--- src/rtl/sro_run_pkg.sv ---
// Shared types and widths for the SRO host-side run controller.
package sro_run_pkg;

  localparam int IW      = 9;
  localparam int DW      = 8;
  localparam int IMEM_AW = 16;
  localparam int DMEM_AW = 8;

  typedef enum logic [2:0] {
    S_IDLE,
    S_LOAD,
    S_START,
    S_RUN,
    S_DUMP_RD,
    S_DUMP_HOLD,
    S_DONE
  } run_state_t;

  typedef enum logic [1:0] {
    R_IDLE,
    R_RD,
    R_HOLD
  } rd_phase_t;

endpackage

--- src/rtl/sro_dump_reader.sv ---
// Reads a window of data memory after halt and presents it as a byte stream.
module sro_dump_reader
  import sro_run_pkg::*;
(
  input  logic               clk,
  input  logic               reset,
  input  logic               go,
  input  logic [DMEM_AW-1:0] base,
  input  logic [7:0]         len,
  output logic               dmem_re,
  output logic [DMEM_AW-1:0] dmem_raddr,
  input  logic [DW-1:0]      dmem_rdata,
  output logic               dump_valid,
  output logic [DW-1:0]      dump_data,
  input  logic               dump_ready,
  output rd_phase_t          phase,
  output logic               finished
);

  rd_phase_t          phase_nxt;
  logic [DMEM_AW-1:0] base_q;
  logic [7:0]         len_q;
  logic [7:0]         off;
  logic               first_hold;
  logic [DW-1:0]      data_q;

  always_ff @(posedge clk) begin
    if (reset) phase <= R_IDLE;
    else       phase <= phase_nxt;
  end

  always_comb begin
    phase_nxt  = phase;
    dmem_re    = 1'b0;
    dmem_raddr = '0;
    dump_valid = 1'b0;
    finished   = 1'b0;
    case (phase)
      R_IDLE: if (go) phase_nxt = R_RD;
      R_RD: begin
        dmem_re    = 1'b1;
        dmem_raddr = base_q + off;
        phase_nxt  = R_HOLD;
      end
      R_HOLD: begin
        dump_valid = 1'b1;
        if (dump_ready) begin
          if (off + 8'd1 == len_q) begin
            finished  = 1'b1;
            phase_nxt = R_IDLE;
          end else begin
            phase_nxt = R_RD;
          end
        end
      end
      default: phase_nxt = R_IDLE;
    endcase
  end

  // Read data arrives in the first HOLD cycle; forward it then and replay the
  // captured copy while the consumer stalls, so the byte never changes.
  assign dump_data = first_hold ? dmem_rdata : data_q;

  always_ff @(posedge clk) begin
    if (reset) begin
      base_q     <= '0;
      len_q      <= '0;
      off        <= '0;
      first_hold <= 1'b0;
      data_q     <= '0;
    end else begin
      if (go && phase == R_IDLE) begin
        base_q <= base;
        len_q  <= len;
        off    <= '0;
      end
      first_hold <= (phase == R_RD);
      if (first_hold) data_q <= dmem_rdata;
      if (phase == R_HOLD && dump_ready) off <= off + 8'd1;
    end
  end

endmodule

--- src/rtl/sro_run_ctrl.sv ---
// Host run controller: loads the program image, starts the core, waits for
// halt or timeout, then streams a data-memory window back out.
module sro_run_ctrl
  import sro_run_pkg::*;
#(
  parameter int PROG_DEPTH = 1024,
  parameter int START_CYC  = 2,
  parameter int TIMEOUT    = 65535
) (
  input  logic               clk,
  input  logic               reset,
  input  logic               load_valid,
  input  logic [IW-1:0]      load_data,
  input  logic               load_last,
  output logic               load_ready,
  output logic               imem_we,
  output logic [IMEM_AW-1:0] imem_waddr,
  output logic [IW-1:0]      imem_wdata,
  output logic               cpu_start,
  input  logic               cpu_halt,
  input  logic [DMEM_AW-1:0] dump_base,
  input  logic [7:0]         dump_len,
  output logic               dmem_sel,
  output logic               dmem_re,
  output logic [DMEM_AW-1:0] dmem_raddr,
  input  logic [DW-1:0]      dmem_rdata,
  output logic               dump_valid,
  output logic [DW-1:0]      dump_data,
  input  logic               dump_ready,
  output logic               done,
  output logic               timeout,
  output logic [31:0]        cycle_count,
  output run_state_t         dbg_state
);

  localparam int IDXW = (PROG_DEPTH > 1) ? $clog2(PROG_DEPTH) : 1;
  localparam int SCW  = (START_CYC > 1) ? $clog2(START_CYC) : 1;
  localparam logic [31:0] TIMEOUT_W = 32'(TIMEOUT);

  // Both streams transfer on a cycle where valid and ready are high together;
  // valid never waits on ready, and payload holds until that transfer cycle.

  run_state_t      state, state_nxt;
  rd_phase_t       rd_phase;
  logic [IDXW-1:0] idx, cur_idx;
  logic [SCW-1:0]  start_cnt;
  logic [31:0]     cycle_next;
  logic            load_fire, last_slot, run_timeout, dump_go, dump_finished;

  assign cur_idx     = (state == S_LOAD) ? idx : '0;
  assign last_slot   = (cur_idx == IDXW'(PROG_DEPTH - 1));
  assign load_fire   = load_valid && load_ready;
  assign cycle_next  = (cycle_count >= TIMEOUT_W) ? TIMEOUT_W : cycle_count + 32'd1;
  assign run_timeout = (cycle_next == TIMEOUT_W);

  always_ff @(posedge clk) begin
    if (reset) state <= S_IDLE;
    else       state <= state_nxt;
  end

  always_comb begin
    state_nxt  = state;
    load_ready = 1'b0;
    cpu_start  = 1'b0;
    dmem_sel   = 1'b0;
    dump_go    = 1'b0;
    case (state)
      S_IDLE, S_DONE, S_LOAD: begin
        load_ready = !reset;
        if (load_fire) state_nxt = (load_last || last_slot) ? S_START : S_LOAD;
      end
      S_START: begin
        cpu_start = 1'b1;
        if (start_cnt == SCW'(START_CYC - 1)) state_nxt = S_RUN;
      end
      S_RUN: begin
        if (cpu_halt) begin
          if (dump_len == 8'd0) begin
            state_nxt = S_DONE;
          end else begin
            dump_go   = 1'b1;
            state_nxt = S_DUMP_RD;
          end
        end else if (run_timeout) begin
          state_nxt = S_DONE;
        end
      end
      S_DUMP_RD, S_DUMP_HOLD: begin
        dmem_sel = 1'b1;
        if (dump_finished) state_nxt = S_DONE;
      end
      default: state_nxt = S_IDLE;
    endcase
  end

  always_ff @(posedge clk) begin
    if (reset) begin
      imem_we     <= 1'b0;
      imem_waddr  <= '0;
      imem_wdata  <= '0;
      idx         <= '0;
      start_cnt   <= '0;
      cycle_count <= '0;
      done        <= 1'b0;
      timeout     <= 1'b0;
    end else begin
      imem_we <= load_fire;
      if (load_fire) begin
        imem_waddr <= IMEM_AW'(cur_idx);
        imem_wdata <= load_data;
        idx        <= cur_idx + 1'b1;
      end
      if (load_fire && state != S_LOAD) begin
        done        <= 1'b0;
        timeout     <= 1'b0;
        cycle_count <= '0;
      end
      start_cnt <= (state == S_START) ? start_cnt + 1'b1 : '0;
      if (state == S_RUN) cycle_count <= cycle_next;
      // A halt in the final allowed cycle still counts as a clean finish.
      if (state == S_RUN && !cpu_halt && run_timeout) timeout <= 1'b1;
      if (state_nxt == S_DONE && state != S_DONE) done <= 1'b1;
    end
  end

  sro_dump_reader u_reader (
    .clk        (clk),
    .reset      (reset),
    .go         (dump_go),
    .base       (dump_base),
    .len        (dump_len),
    .dmem_re    (dmem_re),
    .dmem_raddr (dmem_raddr),
    .dmem_rdata (dmem_rdata),
    .dump_valid (dump_valid),
    .dump_data  (dump_data),
    .dump_ready (dump_ready),
    .phase      (rd_phase),
    .finished   (dump_finished)
  );

  assign dbg_state = (state == S_DUMP_RD && rd_phase == R_HOLD) ? S_DUMP_HOLD : state;

endmodule

--- config.mk ---
export PLATFORM = ihp-sg13g2
export DESIGN_NAME = sro_run_ctrl
export DESIGN_NICKNAME = d
export VERILOG_FILES = /design/src/rtl/sro_run_pkg.sv /design/src/rtl/sro_dump_reader.sv /design/src/rtl/sro_run_ctrl.sv
export SDC_FILE = /design/constraint.sdc
export NUM_CORES = 1
export LEC_CHECK = 0
export BUFFER_PORTS_ARGS = -buffer_cell sg13g2_buf_2
export CAP_MARGIN = 20
export CORE_MARGIN = 20
export CORE_UTILIZATION = 30
export CTS_BUF_LIST = sg13g2_buf_2
export DETAILED_ROUTE_END_ITERATION = 10
export SYNTH_ARGS = -nofsm -noshare
export SYNTH_HDL_FRONTEND = slang
export SYNTH_SLANG_ARGS = --single-unit
--- constraint.sdc ---
create_clock -name clk -period 2.2 [get_ports clk]
set_clock_uncertainty 0.2 [all_clocks]
set_input_delay 0.22 -clock clk [delete_from_list [all_inputs] [get_ports clk]]
set_output_delay 0.22 -clock clk [all_outputs]
set_load 0.01 [all_outputs]
After elaboration in Yosys (flattened, before gate mapping)
Cells that the tools add are included.

Add/sub/neg operators: 5. Order comparisons: 1. Equality and inequality tests: 16. Mux-type cells: 35. Bitwise operators: 1. Reductions and logical operators: 22.

Operators by type and width (count): 2-to-1 mux 32 bit (3); adder 32 x 1 -> 32 bit (second input constant) (1); equality test 32 x 16 -> 1 bit (second input constant) (1); greater-or-equal comparator 32 x 16 -> 1 bit (second input constant) (1); 2-to-1 mux 8 bit (4); 2-to-1 mux 3 bit (6); 2-to-1 mux 1 bit (15); equality test 3 bit (second input constant) (4); one-hot mux 3 bit (4 select lines) (1); adder 10 x 1 -> 10 bit (second input constant) (1); equality test 10 bit (second input constant) (1); 2-to-1 mux 10 bit (1); adder 8 x 1 -> 8 bit (second input constant) (1); adder 8 bit (1); equality test 8 bit (1); logical AND 1 bit (8); logical NOT 8 bit (1); 2-to-1 mux 2 bit (4); nonzero test 2 bit (4); equality test 3 x 2 -> 1 bit (second input constant) (2); one-hot mux 2 bit (3 select lines) (1); OR reduction 2 bit (2); equality test 3 x 1 -> 1 bit (second input constant) (1); logical NOT 3 bit (1); other kinds (13) (14).

Register bits: 103. Logic and storage cells: 95.

Longest topological paths before layout
Word-level depth: 10. Mapped depth: 10. Depth with buffers taken out: 8.

Cells and area by module
From an unflattened synthesis, not the netlist that was laid out.

Cells, all modules: 610. Area total of the unflattened synthesis: 9169.7 µm².

By module, submodules not included: sro_run_ctrl (times used 1, cells each 360, area each 5334.1 µm², sequential area each 2547.4 µm²); sro_dump_reader (times used 1, cells each 250, area each 3835.6 µm², sequential area each 1714.6 µm²).

Worst setup path after synthesis
No wires, ideal clock.

Path type: register to register. Start: register u_reader.off[2]. End: register done. Setup time: 0.128 ns. Arrival: 1.217 ns. Data required time: 1.872 ns. Setup slack: 0.656 ns. Cell stages (with the launch flop): 10. Buffers on the path: 2. Period minus slack after synthesis: 1.544 ns. Cells stage by stage: dfrbpq_1 > buf_16 > and4_1 > buf_2 > xnor2_1 > a21oi_1 > a221oi_1 > and4_1 > a221oi_1 > o21ai_1.

Longest elaborated chain between the ends: 10. Elaborated cells between the ends (all ways): 11. Classes of those cells: add/sub: 1; eq/ne: 2; mux: 6; reduce/logical: 2.

RTL lines: start, declared (line sro_dump_reader.sv:23) `logic [7:0] off;`; start signal, assigned (line sro_dump_reader.sv:79) `if (phase == R_HOLD && dump_ready) off <= off + 8'd1;`; adder 8 x 1 -> 8 bit (*) (line sro_dump_reader.sv:48) `if (off + 8'd1 == len_q) begin`; equality test 8 bit (*) (line sro_dump_reader.sv:48); 2-to-1 mux 1 bit (*) (line sro_dump_reader.sv:48); 2-to-1 mux 1 bit (*) (line sro_dump_reader.sv:47) `if (dump_ready) begin`; 2-to-1 mux 1 bit (*) (line sro_dump_reader.sv:38) `case (phase)`; 2-to-1 mux 3 bit (*) (line sro_run_ctrl.sv:90) `if (dump_finished) state_nxt = S_DONE;`; one-hot mux 3 bit (4 select lines) (*) (line sro_run_ctrl.sv:67) `case (state)`; equality test 3 bit (*) (line sro_run_ctrl.sv:122) `if (state_nxt == S_DONE && state != S_DONE) done <= 1'b1;`; logical AND 1 bit (*) (line sro_run_ctrl.sv:122); 2-to-1 mux 1 bit / nonzero test 2 bit (equally long branches); end signal, assigned (line sro_run_ctrl.sv:104) `done <= 1'b0;`; end signal, assigned (line sro_run_ctrl.sv:114) `done <= 1'b0;`; end signal, assigned (line sro_run_ctrl.sv:122); end, declared (line sro_run_ctrl.sv:30) `output logic done,`.

Mark *: on every way between the ends. The rest lies on a longest branch, timed or not. A chain may end at the register's enable or synchronous reset.

Worst setup path after layout
Start: register u_reader.off[3]. End: output dmem_raddr[7].

Longest elaborated chain between the ends: 2.

RTL lines: adder 8 bit (line sro_dump_reader.sv:42) `dmem_raddr = base_q + off;`; 2-to-1 mux 8 bit (line sro_dump_reader.sv:38); end, declared (line sro_run_ctrl.sv:25) `output logic [DMEM_AW-1:0] dmem_raddr,`.

No other way between the ends.

==> flow_summary.ini <==
[status]
status = complete, but fails checks
violations = fanout limit

[timing]
hold_viol_final = 0
post-route-min-period_ns = 2.00
clock.fmax_ghz = 0.499
finalSetupViolCount = 0
finalSetupTns_ns = 0
setup_ws_ns = 0.198
rsz0062_at_grt = no
fin_crit_sh = 0.910
max_slew.worst_pin.slew_ns = 0.429
drv_fanout = 1
finalMaxSlewViolations = 0
slew-limit-headroom = 0.829

[grt]
grt_max_degree = 17
track_usage = 0.0587
grt_pass1_vias = 4734
antenna_found_initial = 0
grt_pass1_wl_um = 30700
gr-total-overflow = 0

[route]
ant_nets = 0
routed-via-count = 4531
viasPerCell = 5.36
drtIter0Drc = 163
drcViolationCount = 0
first_pass_iters = 4
wl_per_cell_um = 23.5
routed_wl_um = 19800

[setup_path]
start_kind = register
cp_max_fo = 7
arrival_ns = 1.58
crit_family = compound AO/OA/AOI/OAI gates
crit_type = register to primary output
crit_chain = inv_2, a221oi_1, a21oi_2, nand3_1, nand3_1, a21oi_1, mux2_1, buf_2
cp_common_cell = nand3_1
cp.buffers_inverters = 2
worstPathRequired_ns = 1.78
cpPeakStageDelay_ns = 0.27
cp_slowest_cell = dfrbpq_1
end_kind = primary output

[synthesis]
ys_warn_count = 1
synthSimpleGateAreaFrac = 0.227
synth_compound_area_frac = 0.155
synth_comb_area_leader = simple AND/OR/NAND/NOR gates
syn_inst = 599
synth-main-ff-cell = dfrbpq_1
synth_xor_area_frac = 0.0352
synth.distinct_cells = 37
ys_seq_area_frac = 0.470
ys_ff_latch = 87
syn_avg_cell_area_um2 = 15.1
synth_area_um2 = 9060
synthMuxAreaShare = 0.0200

[cts]
tritoncts = built
numCtsBuffers = 17
htreeDepth = 4
clk_pin_slew_ns = 0.07
cts_max_path_buffers = 2
cts.sinks = 87
cts_root_buf = buf_2
clk_latency_ns = 0.36

[placement]
place_area_um2 = 10400
hpwl_um = 15400
io_buffers = 100
gp_congestion = 0.506
preCtsSetupSlack_ns = 0.369

[flow_run]
maxCapViolations = 0

[die]
initial_core_util = 0.308
coreArea_um2 = 29500
dieArea_um2 = 45700
nWellTaps = 0
ios = 123
die_y_um = 214
fp.dieW_um = 214
rows = 45

[cells_and_area]
drive_above_1_share = 0.164
diodes = 0
fin_nets = 878
final_cell_area_um2 = 11200
final_common_cell = buf_2
final_cell_mix = 119 x buf_2, 87 x nand2_1, 87 x tiehi
areaGrowthSynthToFinish_pct = 24.0

[min_path]
hold_path_class = register to register

[power]
p_per_area_nw_per_um2 = 256
ir_worst_vdd_mv = 2.33
p_leak_nw = 1180
[what timing repair did]
item | in CTS | in global routing
setup endpoints to repair | 0 | 2
setup buffers | 0 | 1
hold endpoints to repair | 44 | 0
resized for setup | 0 | 7
hold buffers | 38 | 0
[cell usage after synthesis, types with 6 or more instances]
library cell | instances | share of area
a21o_1 | 7 | 0.0098
nand4_1 | 8 | 0.0096
nand3b_1 | 9 | 0.013
nor2_1 | 46 | 0.037
inv_1 | 24 | 0.014
nor2b_1 | 8 | 0.0080
nand3_1 | 25 | 0.025
mux2_1 | 10 | 0.020
xnor2_1 | 17 | 0.027
a21oi_1 | 67 | 0.067
dfrbpq_1 | 87 | 0.47
a22oi_1 | 10 | 0.012
buf_2 | 9 | 0.0090
a221oi_1 | 6 | 0.0096
buf_1 | 47 | 0.038
o21ai_1 | 57 | 0.057
and2_1 | 17 | 0.017
nand2_1 | 87 | 0.070
nor3_1 | 9 | 0.0090
[registers in the layout, summed over array words and instances, names as in the netlist]
signal / flops
cycle_count: 16
idx: 10
imem_waddr: 10
imem_wdata: 9
u_reader.base_q: 8
u_reader.data_q: 8
u_reader.len_q: 8
u_reader.off: 8
state: 3
u_reader.phase: 2
done: 1
imem_we: 1
start_cnt: 1
timeout: 1
u_reader.first_hold: 1
[path summary, 6_finish.rpt]
path	from	to	slack, ns	depth (start not counted)
worst max-delay path	u_reader.off[3]	dmem_raddr[7]	0.20	8
worst min-delay path	start_cnt	start_cnt	0.07	1
worst max register to register	u_reader.off[0]	done	0.37	8
worst min register to register	start_cnt	start_cnt	0.07	1
[power breakdown]
group	switching, mW	internal [mW]
combinational	0.109	0.0881
sequential	0.00975	2.14
clock	0.363	0.164
total	0.482	2.39
[cells by family (layout without fill, tap and decap cells)]
| family | after synthesis | in the layout |
|---|---|---|
| AO/OA/AOI/OAI | 147 | 147 |
| XOR/XNOR | 22 | 22 |
| buffers and inverters | 92 | 232 |
| flip-flops | 87 | 87 |
| multiplexers | 10 | 10 |
| other | 2 | 109 |
| AND/OR/NAND/NOR | 239 | 239 |
[per-stage QoR]
| stage | hold slack (ns) | total power [mW] | utilization | std cells |
|---|---|---|---|---|
| 2_1_floorplan | 0.0378 | 2.29 | - | 706 |
| 3_3_place_gp | 0.0463 | 2.35 | 0.352 | 781 |
| 3_5_place_dp | 0.0512 | 2.35 | 0.352 | 781 |
| 4_1_cts | 0.0736 | 2.90 | 0.380 | 845 |
| 5_1_grt | 0.0894 | 2.99 | 0.381 | 846 |
| 6_report | 0.0681 | 2.87 | 0.381 | 846 |
[per-layer routing]
| layer | wire, µm | part of all wire | up-vias | track usage |
|---|---|---|---|---|
| Metal1 | - | - | 2449 | - |
| Metal2 | 10600 | 0.54 | 2026 | 0.145 |
| Metal3 | 8830 | 0.44 | 56 | 0.0950 |
| Metal4 | 369 | 0.019 | 0 | 0 |
| Metal5 | 0 | 0 | - | 0 |
[area by class of cell]
type / count / area (µm²)
repair buffers: 179 / 1830
clock inverters: 9 / 49.0
fillers: 1894 / 18200
inverters: 27 / 165
flip-flops and latches: 87 / 4270
tie cells: 109 / 791
clock buffers: 17 / 154
multi-input cells: 418 / 3980
No activity file was read; power rests on OpenSTA's default activity.
